**src/rtl/fwd_hazard_unit.sv**
```systemverilog
// -----------------------------------------------------------------------------
// fwd_hazard_unit
//
// Operand forwarding and ID-stage hazard control for an in-order pipeline.
// Sits beside the ID/EX pipeline register.
//  - Forwarding: for each of NUM_SRC EX-stage operands, picks the nearest of
//    NUM_FWD downstream write-back stages that writes the same register.
//  - Load-use: stalls ID for one cycle when it reads the destination of a load
//    currently in EX.
//  - Scoreboard: one pending bit per architectural register, owed by the
//    multi-cycle (MUL/DIV) unit. It blocks RAW readers and WAW re-issues.
//
// Ports
//   clk, rst         : clock, synchronous active-high reset
//   rs_ex            : EX source registers, slice i = source i
//   rd_fwd           : destination of each forwarding stage (0 = nearest)
//   regwrite_fwd     : register-write enable of each forwarding stage
//   rs_id            : ID source registers
//   rs_used_id       : ID source i is actually read
//   memread_ex       : EX instruction is a load
//   rd_ex            : EX destination
//   long_issue       : ID instruction dispatches to the multi-cycle unit
//   long_rd          : destination of that dispatch
//   long_done        : multi-cycle result written to the register file
//   long_done_rd     : destination of that result
//   cnt_clr          : clear the stall counter
//   fwd_sel          : per-source mux select (0 = RF/ID-EX, k = stage k-1)
//   stall_id         : hold PC and IF/ID, insert bubble into ID/EX
//   lu_stall         : load-use part of stall_id
//   sb_stall         : scoreboard part of stall_id
//   pending          : scoreboard bits (registered)
//   stall_cnt        : saturating stall-cycle counter (registered)
// -----------------------------------------------------------------------------
module fwd_hazard_unit #(
  parameter int  NUM_SRC = 2,
  parameter int  NUM_FWD = 2,
  parameter int  AW      = 5,
  parameter int  CNT_W   = 16,
  localparam int SW      = $clog2(NUM_FWD + 1),
  localparam int NREG    = 2 ** AW
) (
  input  logic                   clk,
  input  logic                   rst,
  input  logic [NUM_SRC*AW-1:0]  rs_ex,
  input  logic [NUM_FWD*AW-1:0]  rd_fwd,
  input  logic [NUM_FWD-1:0]     regwrite_fwd,
  input  logic [NUM_SRC*AW-1:0]  rs_id,
  input  logic [NUM_SRC-1:0]     rs_used_id,
  input  logic                   memread_ex,
  input  logic [AW-1:0]          rd_ex,
  input  logic                   long_issue,
  input  logic [AW-1:0]          long_rd,
  input  logic                   long_done,
  input  logic [AW-1:0]          long_done_rd,
  input  logic                   cnt_clr,
  output logic [NUM_SRC*SW-1:0]  fwd_sel,
  output logic                   stall_id,
  output logic                   lu_stall,
  output logic                   sb_stall,
  output logic [NREG-1:0]        pending,
  output logic [CNT_W-1:0]       stall_cnt
);

  logic [NREG-1:0]    pending_q;
  logic [NREG-1:0]    pending_d;
  logic [CNT_W-1:0]   stall_cnt_q;
  logic [CNT_W-1:0]   stall_cnt_d;

  logic [NUM_FWD-1:0] fwd_valid;
  logic               lu_hit;
  logic               raw_hit;
  logic               waw_hit;
  logic               issue_set;
  logic [NREG-1:0]    set_mask;
  logic [NREG-1:0]    clr_mask;

  // Forwarding stage qualifies only when it writes a non-zero register.
  always_comb begin
    fwd_valid = {NUM_FWD{1'b0}};
    for (int k = 0; k < NUM_FWD; k++) begin
      fwd_valid[k] = regwrite_fwd[k] && (rd_fwd[k*AW +: AW] != {AW{1'b0}});
    end
  end

  // Forward select per source; scanning oldest to nearest lets the nearest
  // matching stage overwrite older matches.
  always_comb begin
    fwd_sel = {(NUM_SRC*SW){1'b0}};
    for (int i = 0; i < NUM_SRC; i++) begin
      for (int k = NUM_FWD - 1; k >= 0; k--) begin
        fwd_sel[i*SW +: SW] =
          (fwd_valid[k] && (rd_fwd[k*AW +: AW] == rs_ex[i*AW +: AW])) ?
          SW'(k + 1) : fwd_sel[i*SW +: SW];
      end
    end
  end

  // Load-use detection against the load currently in EX.
  always_comb begin
    lu_hit = 1'b0;
    for (int i = 0; i < NUM_SRC; i++) begin
      lu_hit = lu_hit | (rs_used_id[i] && (rs_id[i*AW +: AW] == rd_ex));
    end
    lu_stall = memread_ex && (rd_ex != {AW{1'b0}}) && lu_hit;
  end

  // Scoreboard hazards; register 0 is never pending so needs no extra guard
  // on the RAW side.
  always_comb begin
    raw_hit = 1'b0;
    for (int i = 0; i < NUM_SRC; i++) begin
      raw_hit = raw_hit | (rs_used_id[i] && pending_q[rs_id[i*AW +: AW]]);
    end
    waw_hit  = long_issue && (long_rd != {AW{1'b0}}) && pending_q[long_rd];
    sb_stall = raw_hit | waw_hit;
    stall_id = lu_stall | sb_stall;
  end

  // Next scoreboard state: clear from completion, then set from an accepted
  // issue so that a same-cycle set wins.
  always_comb begin
    issue_set = long_issue && !stall_id && (long_rd != {AW{1'b0}});
    clr_mask  = long_done ? ({{(NREG-1){1'b0}}, 1'b1} << long_done_rd)
                          : {NREG{1'b0}};
    set_mask  = issue_set ? ({{(NREG-1){1'b0}}, 1'b1} << long_rd)
                          : {NREG{1'b0}};
    pending_d = (pending_q & ~clr_mask) | set_mask;
  end

  // Next stall counter value: clear has priority, increment saturates.
  always_comb begin
    if (cnt_clr) begin
      stall_cnt_d = {CNT_W{1'b0}};
    end else if (stall_id && (stall_cnt_q != {CNT_W{1'b1}})) begin
      stall_cnt_d = stall_cnt_q + CNT_W'(1'b1);
    end else begin
      stall_cnt_d = stall_cnt_q;
    end
  end

  // State registers with synchronous reset.
  always_ff @(posedge clk) begin
    if (rst) begin
      pending_q   <= {NREG{1'b0}};
      stall_cnt_q <= {CNT_W{1'b0}};
    end else begin
      pending_q   <= pending_d;
      stall_cnt_q <= stall_cnt_d;
    end
  end

  assign pending   = pending_q;
  assign stall_cnt = stall_cnt_q;

endmodule

```
**config.mk**
```make
export PLATFORM = ihp-sg13g2
export DESIGN_NAME = fwd_hazard_unit
export DESIGN_NICKNAME = d
export VERILOG_FILES = /design/src/rtl/fwd_hazard_unit.sv
export SDC_FILE = /design/constraint.sdc
export NUM_CORES = 1
export LEC_CHECK = 0
export BUFFER_PORTS_ARGS = -buffer_cell sg13g2_buf_2
export CAP_MARGIN = 15
export CORE_MARGIN = 20
export CORE_UTILIZATION = 35
export DETAILED_ROUTE_END_ITERATION = 16
export PLACE_DENSITY = 0.55
export SKIP_LAST_GASP = 1
export SLEW_MARGIN = 20
export SYNTH_ARGS = -nofsm -noshare
export SYNTH_HDL_FRONTEND = slang
export SYNTH_SLANG_ARGS = --single-unit
```
**constraint.sdc**
```tcl
create_clock -name clk -period 2.3 [get_ports clk]
set_clock_uncertainty 0.05 [all_clocks]
set_input_delay 0.115 -clock clk [delete_from_list [all_inputs] [get_ports clk]]
set_output_delay 0.115 -clock clk [all_outputs]
set_load 0.05 [all_outputs]
```
### After elaboration in Yosys (flattened, before gate mapping)

Cells that the tools add are included.

* output and inout port bits: 55
* logic and storage cells: 57
* bits in registers: 48
* input bits: 55

* equality and inequality tests: 7
* shift-type cells: 2
* reduce and logical (&&, ||, !) cells: 23
* bitwise operators: 7
* $lt $le $gt $ge: 3
* add/subtract/negate cells: 1
* multiplexer cells: 12

Operator list (number)
* $mux 32: 2
* $shl 1x5->32 const A: 2
* $and 32x32->32: 1
* $not 32->32: 1
* $or 32x32->32: 1
* $eq 5x5->1: 6
* $reduce_bool 5->1: 4
* $lt 5x6->1 const B: 3
* $logic_and 1x1->1: 17
* $add 16x1->16 const B: 1
* $ne 16x16->1 const B: 1
* $bmux 1 s5: 3
* $mux 2: 4
* $or 1x1->1: 4
* $mux 1: 3
* $reduce_or 2->1: 1
* $logic_not 1->1: 1

### Logic depth before layout (Yosys ltp)

Gate-level depths: netlist (run 1).

* depth in word-level cells: 11
* mapped depth: 12
* depth with buffers taken out: 7

### Least setup slack after synthesis (run 1)

Ideal clock, no wire load.

* path kind: reg-to-reg
* start point: register stall_cnt_q[1] (netlist: stall_cnt[1])
* end point: register stall_cnt_q[10] (netlist: stall_cnt[10])
* path buffers: 1
* slack: 604 ps
* data arrival time: 1524 ps
* required time: 2128 ps
* stages on the path, launching flop included: 9
* period minus slack after synthesis: 1696 ps
* library setup time: 122 ps
* cells stage by stage: dfrbpq_1 > and4_1 > nand4_1 > or3_1 > nor4_2 > buf_8 > nor3_1 > o21ai_1 > mux2_1

* word-level cells in the longest chain between the ends: 2
* elaborated cells between the ends (all ways): 3
* classes of those cells: add/sub: 1; eq/ne: 1; reduce/logical: 1

RTL lines
* start, declared: line 66 `logic [CNT_W-1:0] stall_cnt_q;`
* start signal, assigned: line 145 `stall_cnt_q <= {CNT_W{1'b0}};`
* start signal, assigned: line 148 `stall_cnt_q <= stall_cnt_d;`
* parallel branches: the longest is 2 deep, another holds $add 16x1->16

Several ways; the timed one is not identified.
A chain may end at the register's enable or synchronous reset.

### Final worst setup path (run 1)

* start point: register pending_q[19] (netlist: pending[19])
* end point: output port stall_id

* word-level cells in the longest chain between the ends: 6
* elaborated cells between the ends (all ways): 12
* classes of those cells: mux: 6; bitwise: 3; reduce/logical: 3

RTL lines
* start, declared: line 64 `logic [NREG-1:0] pending_q;`
* start signal, assigned: line 144 `pending_q <= {NREG{1'b0}};`
* start signal, assigned: line 147 `pending_q <= pending_d;`
* $bmux 1 s5: line 112 `raw_hit = raw_hit | (rs_used_id[i] && pending_q[rs_id[i*AW +: AW]]);`
* $mux 1 (not written as such): line 112
* $logic_and 1x1->1: line 112
* $or 1x1->1: line 112
* $or 1x1->1 (*): line 115 `sb_stall = raw_hit | waw_hit;`
* $or 1x1->1 (*): line 116 `stall_id = lu_stall | sb_stall;`
* end, declared: line 57 `output logic stall_id,`

Every way passes the cells marked *; elsewhere a longest branch is shown, timed or not. The select of a mux whose other input is x is not followed.

==> impl_table.tex, run 1 <==
\begin{tabular}{lr}
\hline
Metric & Value \\
\hline
\multicolumn{2}{l}{\textbf{Clock tree}} \\
Clock slew seen by the registers of the worst setup and hold paths & 0.03 ns \\
Number of H-tree levels & 3 \\
Worst-Skew Late Latency & 0.18 ns \\
CTS tree & built \\
Clock tree sinks & 48 \\
Maximum count of clock buffers along a single path & 2 \\
Resized Gates After CTS & 0 \\
Cell chosen for the clock root & sg13g2\_buf\_8 \\
Number of buffers created by CTS & 9 \\
Setup Fix Bufs, Post-CTS & 0 \\
Hold\_buf cts & 0 \\
\multicolumn{2}{l}{\textbf{Drt}} \\
Total Routed Length & 19000 um \\
Drt drc & 0 \\
Vias & 3961 \\
Iter 0 DRT Violations & 285 \\
Wire length per cell after detailed routing & 30.2 um \\
Detailed Routing Iterations Pass 1 & 4 \\
ANT nets after route & 0 \\
Routed via count divided by cell count & 6.31 \\
\multicolumn{2}{l}{\textbf{Synthesis}} \\
Leading cell types by count after synthesis & sg13g2\_o21ai\_1 (75), sg13g2\_dfrbpq\_1 (48), sg13g2\_nor2\_1 (29) \\
Library cells used by synthesis & 32 \\
Yosys warning count & 1 \\
Dominant cell type by area after synthesis & sg13g2\_dfrbpq\_1 \\
Synth Flop Type & sg13g2\_dfrbpq\_1 \\
Ranking of synthesized cells by area & sg13g2\_dfrbpq\_1 (32\%), sg13g2\_mux4\_1 (11\%), sg13g2\_o21ai\_1 (9.3\%), sg13g2\_mux2\_1 (5.5\%), sg13g2\_xor2\_1 (4.4\%) \\
Share of the synthesized area in the top cell type & 0.323 \\
Fraction of the yosys area taken by sequential cells & 0.323 \\
Syn Inst Count & 470 \\
Top-count cell post-synth & sg13g2\_o21ai\_1 \\
Post-synthesis sequential element count & 48 \\
Post-synthesis average cell area & 15.5 um2 \\
Mapped Area & 7290 um2 \\
\multicolumn{2}{l}{\textbf{Power and ir drop}} \\
Power per cell area & 225 nW/um2 \\
Worst vdd ir & 2580 uV \\
Cell leakage power & 0.752 uW \\
\multicolumn{2}{l}{\textbf{Global routing}} \\
Number of antenna violations at the first check in global routing & 0 \\
Total track usage & 0.0750 \\
Leftover overflow at the end of global routing & 0 \\
First-pass GRT wire length & 28500 um \\
Number of global-route vias before repair & 4093 \\
Maximum number of pins on one net before global-route repair & 9 \\
\multicolumn{2}{l}{\textbf{STA}} \\
Setup repair after global routing missed its margin & no \\
Final max-slew violation count & 0 \\
Remaining max-slew budget at the tightest pin & 0.873 \\
Final setup violating endpoints & 0 \\
Final Worst Setup Slack & 0.284 ns \\
Transition at the pin with the smallest max-transition slack & 0.320 ns \\
Achievable Freq & 496 MHz \\
Fin crit share & 0.876 \\
Hold Vio Cnt, Final & 0 \\
Time the final worst path needs with I/O delays and setup & 2.02 ns \\
Total negative slack for setup checks & 0 ns \\
Pins over their fanout limit & 0 \\
\multicolumn{2}{l}{\textbf{Finish}} \\
Count of fill cells added during filler insertion & 1268 \\
Synthesis-to-finish area growth & 18.8\% \\
Antenna Diode Count & 0 \\
Net count, final & 685 \\
Fin area & 8660 um2 \\
Fraction of layout cells with a size suffix above 1 & 0.199 \\
\multicolumn{2}{l}{\textbf{Place}} \\
Setup slack at placement & 0.290 ns \\
Routability Congestion & 0.590 \\
PortBufs & 109 \\
Placed cell areas & 8450 um2 \\
Half-perimeter wire length after placement & 15500 um \\
\multicolumn{2}{l}{\textbf{Setup path}} \\
Kind of capture point of the worst setup path & output port \\
Worst-path maximum fanout & 7 \\
Worst path arrival time & 1.85 ns \\
Critical path data required time & 2.13 ns \\
Startpoint-to-endpoint class of the critical path & flop to output port \\
Setup crit start kind & flop \\
\multicolumn{2}{l}{\textbf{Floorplanning}} \\
Total number of tap cells & 0 \\
\# rows & 37 \\
Core region area & 20100 um2 \\
Chip Height & 184 um \\
Starting Density & 0.362 \\
\# IOs & 110 \\
Die Footprint & 34000 um2 \\
Overall die width & 184 um \\
\multicolumn{2}{l}{\textbf{Job}} \\
Number of max-capacitance violations reported & 0 \\
\multicolumn{2}{l}{\textbf{Worst hold path}} \\
Hold/Removal Path Class & primary input to flop \\
\multicolumn{2}{l}{\textbf{Run status}} \\
Status & completed \\
\hline
\end{tabular}
## layer usage
metal | wire [um] | track usage
Metal5 | 0 | 0
Metal4 | 960 | 0.00200
Metal3 | 8990 | 0.122
Metal2 | 9040 | 0.183
## cell families after synthesis
group / synth area share
muxes: 0.165
buffers and inverters: 0.0682
AOI/OAI and AO/OA: 0.132
DFF: 0.323
and+or+nand+nor: 0.251
other: 0.000996
xor gates and xnor gates: 0.0598
## per-stage QoR
| step | utilization | hold slack (ns) | power (uW) | instances |
|---|---|---|---|---|
| finish | 0.430 | 0.229 | 1950 | 628 |
| global route | 0.430 | 0.244 | 2020 | 628 |
| CTS | 0.430 | 0.228 | 1970 | 628 |
| detailed placement | 0.419 | 0.280 | 1460 | 619 |
| global placement | 0.419 | 0.279 | 1460 | 619 |
| floorplan | - | 0.265 | 1380 | 517 |
## path summary, 6_finish.rpt
path / start / endpoint / slack (ns) / cells after the start
max: pending[19]$_SDFF_PP0_ / stall_id / 0.28 / 8
min reg2reg: stall_cnt[15]$_SDFFE_PP0P_ / stall_cnt[15]$_SDFFE_PP0P_ / 0.28 / 2
min: rst / pending[28]$_SDFF_PP0_ / 0.23 / 3
max reg2reg: pending[19]$_SDFF_PP0_ / pending[22]$_SDFF_PP0_ / 0.42 / 8
## cell type report
type / instances / area [um2] / area share
Inverter: 14 / 76.2 / 0.00880
Tie cell: 48 / 348 / 0.0402
Timing Repair Buffer: 143 / 1240 / 0.143
Sequential cell: 48 / 2350 / 0.272
Clock buffer: 9 / 212 / 0.0245
Multi-Input combinational cell: 366 / 4430 / 0.512
## critical path, cell delays in order, from the launching register on
cell	delay, ns
sg13g2_dfrbpq_1	0.23
sg13g2_mux4_1	0.22
sg13g2_mux2_1	0.15
sg13g2_nor3_1	0.09
sg13g2_or4_1	0.15
sg13g2_nor2b_2	0.19
sg13g2_nand2b_1	0.29
sg13g2_buf_1	0.19
sg13g2_buf_2	0.17
## placed cells by master (no fill, tap or decap)
master	synthesis	layout
sg13g2_nor2b_1	25	25
sg13g2_buf_8	3	9
sg13g2_inv_1	14	14
sg13g2_nor2b_2	3	3
sg13g2_nand3_1	21	21
sg13g2_xnor2_1	8	8
sg13g2_buf_2	13	112
sg13g2_a22oi_1	1	1
sg13g2_nand2_1	12	12
sg13g2_tiehi	1	48
sg13g2_o21ai_1	75	75
sg13g2_and3_1	2	2
sg13g2_nor3_1	23	23
sg13g2_buf_1	18	31
sg13g2_mux2_1	22	22
sg13g2_and2_1	11	11
sg13g2_nor4_2	1	1
sg13g2_nand4_1	12	12
sg13g2_mux4_1	21	21
sg13g2_xor2_1	22	22
sg13g2_dfrbpq_1	48	48
sg13g2_nand3b_1	12	12
sg13g2_a221oi_1	7	7
sg13g2_or4_1	6	6
sg13g2_nor2_1	29	29
sg13g2_a21oi_1	19	19
sg13g2_nor4_1	6	6
sg13g2_or3_1	6	6
sg13g2_and4_1	2	2
sg13g2_nand2b_1	14	14
sg13g2_or2_1	6	6
## power by group
part	total, uW	internal [uW]	switching, uW
registers	1140	1140	6.20
clock network	501	288	212
logic	307	136	171
total	1950	1560	390
## flip-flops by register name, indices dropped and copies added, names as in the netlist
name / count
pending: 32
stall_cnt: 16
(Power assumes the default switching activity.)
==> run 2: changes to the inputs <==
clock period = 2.1 ns   (was 2.3 ns; I/O delays follow)
==> impl_table.tex, run 2 (same netlist as run 1, synthesis figures left out) <==
\begin{tabular}{lr}
\hline
Metric & Value \\
\hline
\multicolumn{2}{l}{\textbf{Floorplanning}} \\
Overall die width & 184 um (unchanged) \\
Chip Height & 184 um (unchanged) \\
\# rows & 37 (unchanged) \\
\# IOs & 110 (unchanged) \\
Core region area & 20100 um2 (unchanged) \\
Total number of tap cells & 0 (unchanged) \\
Starting Density & 0.362 (unchanged) \\
Die Footprint & 34000 um2 (unchanged) \\
\multicolumn{2}{l}{\textbf{STA}} \\
Hold Vio Cnt, Final & 0 (unchanged) \\
Achievable Freq & 531 MHz \\
Setup repair after global routing missed its margin & no (unchanged) \\
Pins over their fanout limit & 0 (unchanged) \\
Final max-slew violation count & 0 (unchanged) \\
Fin crit share & 0.897 \\
Transition at the pin with the smallest max-transition slack & 0.388 ns (was 0.320 ns) \\
Final setup violating endpoints & 0 (unchanged) \\
Total negative slack for setup checks & 0 ns (unchanged) \\
Remaining max-slew budget at the tightest pin & 0.845 (was 0.873) \\
Time the final worst path needs with I/O delays and setup & 1.88 ns \\
\multicolumn{2}{l}{\textbf{Global routing}} \\
First-pass GRT wire length & 28900 um (was 28500 um) \\
Most Used Layer, Global Route & Metal2 (unchanged) \\
Number of global-route vias before repair & 4034 (was 4093) \\
Metal3 usage in global routing & 0.126 (was 0.122) \\
Number of antenna violations at the first check in global routing & 0 (unchanged) \\
Total track usage & 0.0766 (was 0.0750) \\
Metal2 global-route usage & 0.188 (was 0.183) \\
Leftover overflow at the end of global routing & 0 (unchanged) \\
Metal4 track demand over resource in global routing & 0.000134 (was 0.00200) \\
Maximum number of pins on one net before global-route repair & 9 (unchanged) \\
\multicolumn{2}{l}{\textbf{Clock tree}} \\
Resized Gates After CTS & 0 (unchanged) \\
Number of buffers created by CTS & 9 (unchanged) \\
Setup Fix Bufs, Post-CTS & 0 (unchanged) \\
Hold\_buf cts & 0 (unchanged) \\
Maximum count of clock buffers along a single path & 2 (unchanged) \\
Clock slew seen by the registers of the worst setup and hold paths & 0.03 ns (about the same) \\
Number of H-tree levels & 3 (unchanged) \\
Cell chosen for the clock root & sg13g2\_buf\_8 (unchanged) \\
Worst-Skew Late Latency & 0.18 ns (about the same) \\
CTS tree & built (unchanged) \\
Clock tree sinks & 48 (unchanged) \\
\multicolumn{2}{l}{\textbf{Power and ir drop}} \\
Cell leakage power & 0.747 uW (was 0.752 uW) \\
Switching fraction of total power & 0.204 (was 0.200) \\
Net Switching & 439 uW (was 390 uW) \\
Cell-internal power & 1720 uW (was 1560 uW) \\
Total Power & 2160 uW (was 1950 uW) \\
Power per cell area & 247 nW/um2 (was 225 nW/um2) \\
Relative contribution of sequential cells to total power & 0.581 (was 0.586) \\
Combinational cell fraction of total power & 0.160 (was 0.157) \\
Worst vdd ir & 3010 uV (was 2580 uV) \\
Share of total power in the clock network & 0.259 (was 0.256) \\
\multicolumn{2}{l}{\textbf{Run status}} \\
Status & completed (unchanged) \\
\multicolumn{2}{l}{\textbf{Drt}} \\
Iter 0 DRT Violations & 225 (was 285) \\
Detailed Routing Iterations Pass 1 & 4 (unchanged) \\
Total Routed Length & 19300 um (was 19000 um) \\
Wire length per cell after detailed routing & 30.5 um (was 30.2 um) \\
Routed via count divided by cell count & 6.23 (was 6.31) \\
Vias & 3938 (was 3961) \\
ANT nets after route & 0 (unchanged) \\
Drt drc & 0 (unchanged) \\
\multicolumn{2}{l}{\textbf{Worst hold path}} \\
Cell count of the worst hold path & 4 (was 3) \\
Endpoint, Worst Hold & pending[22]\$\_SDFF\_PP0\_ (was pending[28]\$\_SDFF\_PP0\_) \\
Hold/Removal Path Class & primary input to flop (unchanged) \\
Startpoint of the tightest hold check path & long\_rd[1] (was rst) \\
\multicolumn{2}{l}{\textbf{Job}} \\
Number of max-capacitance violations reported & 0 (unchanged) \\
\multicolumn{2}{l}{\textbf{Setup path}} \\
Register-to-Register Setup Slack & 0.34 ns (was 0.42 ns) \\
Worst path arrival time & 1.73 ns (was 1.85 ns) \\
Capture instance of the worst register-to-register path & pending[9]\$\_SDFF\_PP0\_ (was pending[22]\$\_SDFF\_PP0\_) \\
Depth of the worst register-to-register path & 9 (was 8) \\
Kind of capture point of the worst setup path & output port (unchanged) \\
Setup crit start kind & flop (unchanged) \\
Startpoint-to-endpoint class of the critical path & flop to output port (unchanged) \\
Start of the worst register-to-register path & pending[10]\$\_SDFF\_PP0\_ (was pending[19]\$\_SDFF\_PP0\_) \\
Critical path data required time & 1.95 ns (was 2.13 ns) \\
Worst-path maximum fanout & 7 (unchanged) \\
\multicolumn{2}{l}{\textbf{Place}} \\
PortBufs & 109 (unchanged) \\
Half-perimeter wire length after placement & 15700 um (was 15500 um) \\
Routability Congestion & 0.587 (was 0.590) \\
\multicolumn{2}{l}{\textbf{Finish}} \\
Highest-count cells in the layout ignoring fill and taps & sg13g2\_buf\_2 (116), sg13g2\_o21ai\_1 (75), sg13g2\_dfrbpq\_1 (48), sg13g2\_tiehi (48), sg13g2\_buf\_1 (30) (was sg13g2\_buf\_2 (112), sg13g2\_o21ai\_1 (75), sg13g2\_dfrbpq\_1 (48), sg13g2\_tiehi (48), sg13g2\_buf\_1 (31)) \\
Net count, final & 689 (was 685) \\
Antenna Diode Count & 0 (unchanged) \\
Synthesis-to-finish area growth & 19.6\% (was 18.8\%) \\
Max reg flops & 32 (unchanged) \\
Count of fill cells added during filler insertion & 1276 (was 1268) \\
Fraction of layout cells with a size suffix above 1 & 0.207 (was 0.199) \\
Leading cell type in the layout, fill and taps excluded & sg13g2\_buf\_2 (unchanged) \\
\hline
\end{tabular}
## run 2: cell types whose count changed in the layout (fill, tap and decap cells not counted)
cell	change
sg13g2_buf_8	+1
sg13g2_buf_2	+4
sg13g2_buf_1	-1
sg13g2_nand2b_1	-1
sg13g2_nand2b_2	+1
## run 2: final cells by class
class / count / area (um2) / area share
Multi-Input combinational cell: 366 / 4440 / 0.509
Sequential cell: 48 / 2350 / 0.270
Timing Repair Buffer: 147 / 1290 / 0.148
Tie cell: 48 / 348 / 0.0400
Clock buffer: 9 / 212 / 0.0243
Inverter: 14 / 76.2 / 0.00874
## run 2: layer usage
layer   routed length (um)  vias to the layer above
Metal3                9080                       87
Metal4                 727                        0
Metal1                   -                     2036
Metal5                   0                        -
Metal2                9450                     1815
## run 2: how the worst max path moves through the flow
stage | from | end | cells past startpoint
finish | pending[10]$_SDFF_PP0_ | stall_id | 7
global route | long_rd[2] | sb_stall | 12
CTS | pending[16]$_SDFF_PP0_ | stall_id | 8
detailed placement | long_rd[2] | pending[18]$_SDFF_PP0_ | 11
global placement | rs_id[5] | stall_id | 9
floorplan | stall_cnt[1]$_SDFFE_PP0P_ | stall_cnt[10]$_SDFFE_PP0P_ | 8
## run 2: through the flow
stage / util / setup WS [ns] / cell area (um2) / hold slack (ns) / cells
3_5_place_dp: 0.422 / 0.161 / 8500 / 0.275 / 623
6_report: 0.433 / 0.216 / 8720 / 0.211 / 632
3_3_place_gp: 0.422 / 0.234 / 8500 / 0.283 / 623
4_1_cts: 0.433 / 0.0813 / 8710 / 0.194 / 632
5_1_grt: 0.433 / 0.0644 / 8720 / 0.223 / 632
2_1_floorplan: - / 0.404 / 7630 / 0.255 / 517
## run 2: worst max-delay path, cell delays in order (launching register included)
cell and delay, ns:
sg13g2_dfrbpq_1 0.23, sg13g2_mux2_1 0.14, sg13g2_mux4_1 0.22, sg13g2_a221oi_1 0.20, sg13g2_o21ai_1 0.21, sg13g2_nand2b_2 0.25, sg13g2_buf_2 0.16, sg13g2_buf_2 0.15
## run 2: power groups by stage
stage | sequential (uW) | clock, uW | combinational, uW
3_5_place_dp | 1270 | 0 | 342
5_1_grt | 1250 | 605 | 372
6_report | 1250 | 558 | 346
4_1_cts | 1250 | 576 | 343
2_1_floorplan | 1270 | 0 | 234
3_3_place_gp | 1270 | 0 | 336
==> run 3: changes to the inputs <==
--- a/constraint.sdc
+++ b/constraint.sdc
@@ -3,3 +3,3 @@
 set_input_delay 0.105 -clock clk [delete_from_list [all_inputs] [get_ports clk]]
 set_output_delay 0.105 -clock clk [all_outputs]
-set_load 0.05 [all_outputs]
+set_load 0.02 [all_outputs]
==> impl_table.tex, run 3 (same netlist as run 1, synthesis figures left out) <==
\begin{tabular}{lr}
\hline
Metric & Value \\
\hline
\multicolumn{2}{l}{\textbf{Setup path}} \\
Worst-path maximum fanout & 7 (unchanged) \\
Startpoint-to-endpoint class of the critical path & flop to output port (unchanged) \\
Cell Chain, Critical Path & mux4\_1 -> mux2\_1 -> nor3\_1 -> or4\_1 -> nor2b\_2 -> nand2b\_1 -> buf\_4 -> buf\_1 -> buf\_2 (was mux2\_1 -> mux4\_1 -> a221oi\_1 -> o21ai\_1 -> nand2b\_2 -> buf\_2 -> buf\_2) \\
Largest delay share family, worst path & simple AND/OR/NAND/NOR gates (was compound AO/OA/AOI/OAI gates) \\
Setup crit start kind & flop (unchanged) \\
Kind of capture point of the worst setup path & output port (unchanged) \\
Combined buffer and inverter count along the critical path & 3 (was 2) \\
Critical path data required time & 1.95 ns (about the same) \\
Worst path arrival time & 1.77 ns (was 1.73 ns) \\
Peak per-stage delay on the critical path & 0.23 ns (was 0.25 ns) \\
Highest-delay cell along the critical path & sg13g2\_dfrbpq\_1 (was sg13g2\_nand2b\_2) \\
\multicolumn{2}{l}{\textbf{STA}} \\
Final setup violating endpoints & 0 (unchanged) \\
Setup repair after global routing missed its margin & no (unchanged) \\
Hold Vio Cnt, Final & 0 (unchanged) \\
Total negative slack for setup checks & 0 ns (unchanged) \\
Tightest hold margin & 0.219 ns (was 0.211 ns) \\
Transition at the pin with the smallest max-transition slack & 0.460 ns (was 0.388 ns) \\
Time the final worst path needs with I/O delays and setup & 1.92 ns (was 1.88 ns) \\
Final max-slew violation count & 0 (unchanged) \\
Achievable Freq & 520 MHz (was 531 MHz) \\
Fin crit share & 0.915 (was 0.897) \\
Pins over their fanout limit & 0 (unchanged) \\
Remaining max-slew budget at the tightest pin & 0.816 (was 0.845) \\
\multicolumn{2}{l}{\textbf{Job}} \\
Number of max-capacitance violations reported & 0 (unchanged) \\
\multicolumn{2}{l}{\textbf{Clock tree}} \\
Worst-Skew Late Latency & 0.18 ns (about the same) \\
Clock slew seen by the registers of the worst setup and hold paths & 0.03 ns (about the same) \\
CTS tree & built (unchanged) \\
Number of H-tree levels & 3 (unchanged) \\
Cell chosen for the clock root & sg13g2\_buf\_8 (unchanged) \\
Setup Fix Bufs, Post-CTS & 0 (unchanged) \\
Hold\_buf cts & 0 (unchanged) \\
Clock tree sinks & 48 (unchanged) \\
Maximum count of clock buffers along a single path & 2 (unchanged) \\
Number of buffers created by CTS & 9 (unchanged) \\
Resized Gates After CTS & 0 (unchanged) \\
\multicolumn{2}{l}{\textbf{Place}} \\
PortBufs & 109 (unchanged) \\
Routability Congestion & 0.586 (was 0.587) \\
Half-perimeter wire length after placement & 15600 um (was 15700 um) \\
Placed Cells incl. Taps & 620 (was 623) \\
\multicolumn{2}{l}{\textbf{Power and ir drop}} \\
Cell leakage power & 0.749 uW (was 0.747 uW) \\
Worst vdd ir & 2060 uV (was 3010 uV) \\
Combinational cell fraction of total power & 0.153 (was 0.160) \\
Power per cell area & 246 nW/um2 (was 247 nW/um2) \\
Relative contribution of sequential cells to total power & 0.586 (was 0.581) \\
Net Switching & 425 uW (was 439 uW) \\
Cell-internal power & 1710 uW (was 1720 uW) \\
Share of total power in the clock network & 0.261 (was 0.259) \\
Switching fraction of total power & 0.199 (was 0.204) \\
\multicolumn{2}{l}{\textbf{Floorplanning}} \\
Core region area & 20100 um2 (unchanged) \\
Die Footprint & 34000 um2 (unchanged) \\
Chip Height & 184 um (unchanged) \\
\# rows & 37 (unchanged) \\
Starting Density & 0.362 (unchanged) \\
Total number of tap cells & 0 (unchanged) \\
Overall die width & 184 um (unchanged) \\
\# IOs & 110 (unchanged) \\
\multicolumn{2}{l}{\textbf{Finish}} \\
Fraction of layout cells with a size suffix above 1 & 0.203 (was 0.207) \\
Net count, final & 686 (was 689) \\
Leading cell type in the layout, fill and taps excluded & sg13g2\_buf\_2 (unchanged) \\
Non-filler instance count after layout & 629 (was 632) \\
Antenna Diode Count & 0 (unchanged) \\
Count of fill cells added during filler insertion & 1274 (was 1276) \\
Max reg flops & 32 (unchanged) \\
Synthesis-to-finish area growth & 19.2\% (was 19.6\%) \\
Highest-count cells in the layout ignoring fill and taps & sg13g2\_buf\_2 (113), sg13g2\_o21ai\_1 (75), sg13g2\_dfrbpq\_1 (48), sg13g2\_tiehi (48) (was sg13g2\_buf\_2 (116), sg13g2\_o21ai\_1 (75), sg13g2\_dfrbpq\_1 (48), sg13g2\_tiehi (48), sg13g2\_buf\_1 (30)) \\
\multicolumn{2}{l}{\textbf{Drt}} \\
Iter 0 DRT Violations & 249 (was 225) \\
WL Metal2 & 9480 um (was 9450 um) \\
Highest layer used for signal routing & Metal5 (was Metal4) \\
Total Routed Length & 19400 um (was 19300 um) \\
Sum of Metal3 wire segment lengths after detailed routing & 9290 um (was 9080 um) \\
Vias & 3989 (was 3938) \\
Routed via count divided by cell count & 6.34 (was 6.23) \\
Drt drc & 0 (unchanged) \\
Wire length per cell after detailed routing & 30.8 um (was 30.5 um) \\
Detailed Routing Iterations Pass 1 & 4 (unchanged) \\
ANT nets after route & 0 (unchanged) \\
Wire length on Metal4 & 622 um (was 727 um) \\
\multicolumn{2}{l}{\textbf{Worst hold path}} \\
Hold/Removal Path Class & primary input to flop (unchanged) \\
\multicolumn{2}{l}{\textbf{Global routing}} \\
Leftover overflow at the end of global routing & 0 (unchanged) \\
Number of global-route vias before repair & 4071 (was 4034) \\
Number of antenna violations at the first check in global routing & 0 (unchanged) \\
Total track usage & 0.0773 (was 0.0766) \\
First-pass GRT wire length & 29100 um (was 28900 um) \\
Maximum number of pins on one net before global-route repair & 9 (unchanged) \\
\multicolumn{2}{l}{\textbf{Run status}} \\
Status & completed (unchanged) \\
\hline
\end{tabular}
==> run 3: changes by cell type in the layout (fill, tap and decap cells not counted), sizes merged <==
cell,before,now
buf,156,153
==> run 3: path summary, 6_finish.rpt <==
path	start	cells after the start	end	slack (ns)
worst max-delay path	pending[23]$_SDFF_PP0_	9	stall_id	0.18
worst min-delay path	rst	3	pending[26]$_SDFF_PP0_	0.22
worst max register to register	pending[23]$_SDFF_PP0_	9	pending[16]$_SDFF_PP0_	0.32
worst min register to register	stall_cnt[15]$_SDFFE_PP0P_	2	stall_cnt[15]$_SDFFE_PP0P_	0.28
==> run 3: stage by stage <==
stage	setup WS (ns)	power (uW)	cell area, um2	util
4_1_cts	0.156	2150	8680	0.431
3_5_place_dp	0.185	1590	8470	0.421
2_1_floorplan	0.528	1490	7630	-
6_report	0.178	2140	8680	0.431
5_1_grt	0.0468	2220	8680	0.431
3_3_place_gp	0.183	1580	8470	0.421
==> run 3: area by class of cell <==
| class | instances | area, um2 | share of cell area |
|---|---|---|---|
| clock buffers | 9 | 212 | 0.0244 |
| inverters | 14 | 76.2 | 0.00878 |
| multi-input cells | 366 | 4430 | 0.510 |
| flip-flops and latches | 48 | 2350 | 0.271 |
| tie cells | 48 | 348 | 0.0401 |
| repair buffers | 144 | 1260 | 0.146 |
==> run 3: per-layer routing <==
layer / track usage / up-vias
Metal2: 0.187 / 1871
Metal5: 0 / -
Metal1: - / 2027
Metal3: 0.129 / 88
Metal4: 0.000134 / 3
==> run 3: power groups by stage <==
stage / Clock [uW] / Combinational [uW] / Sequential (uW)
floorplan: 0 / 226 / 1270
global placement: 0 / 320 / 1270
detailed placement: 0 / 325 / 1270
CTS: 573 / 325 / 1250
global route: 608 / 354 / 1250
finish: 558 / 328 / 1250
==> run 3: tightest hold or removal path, stage by stage <==
cell	delay (ns)
sg13g2_buf_2	0.08
sg13g2_buf_1	0.16
sg13g2_a21oi_1	0.06
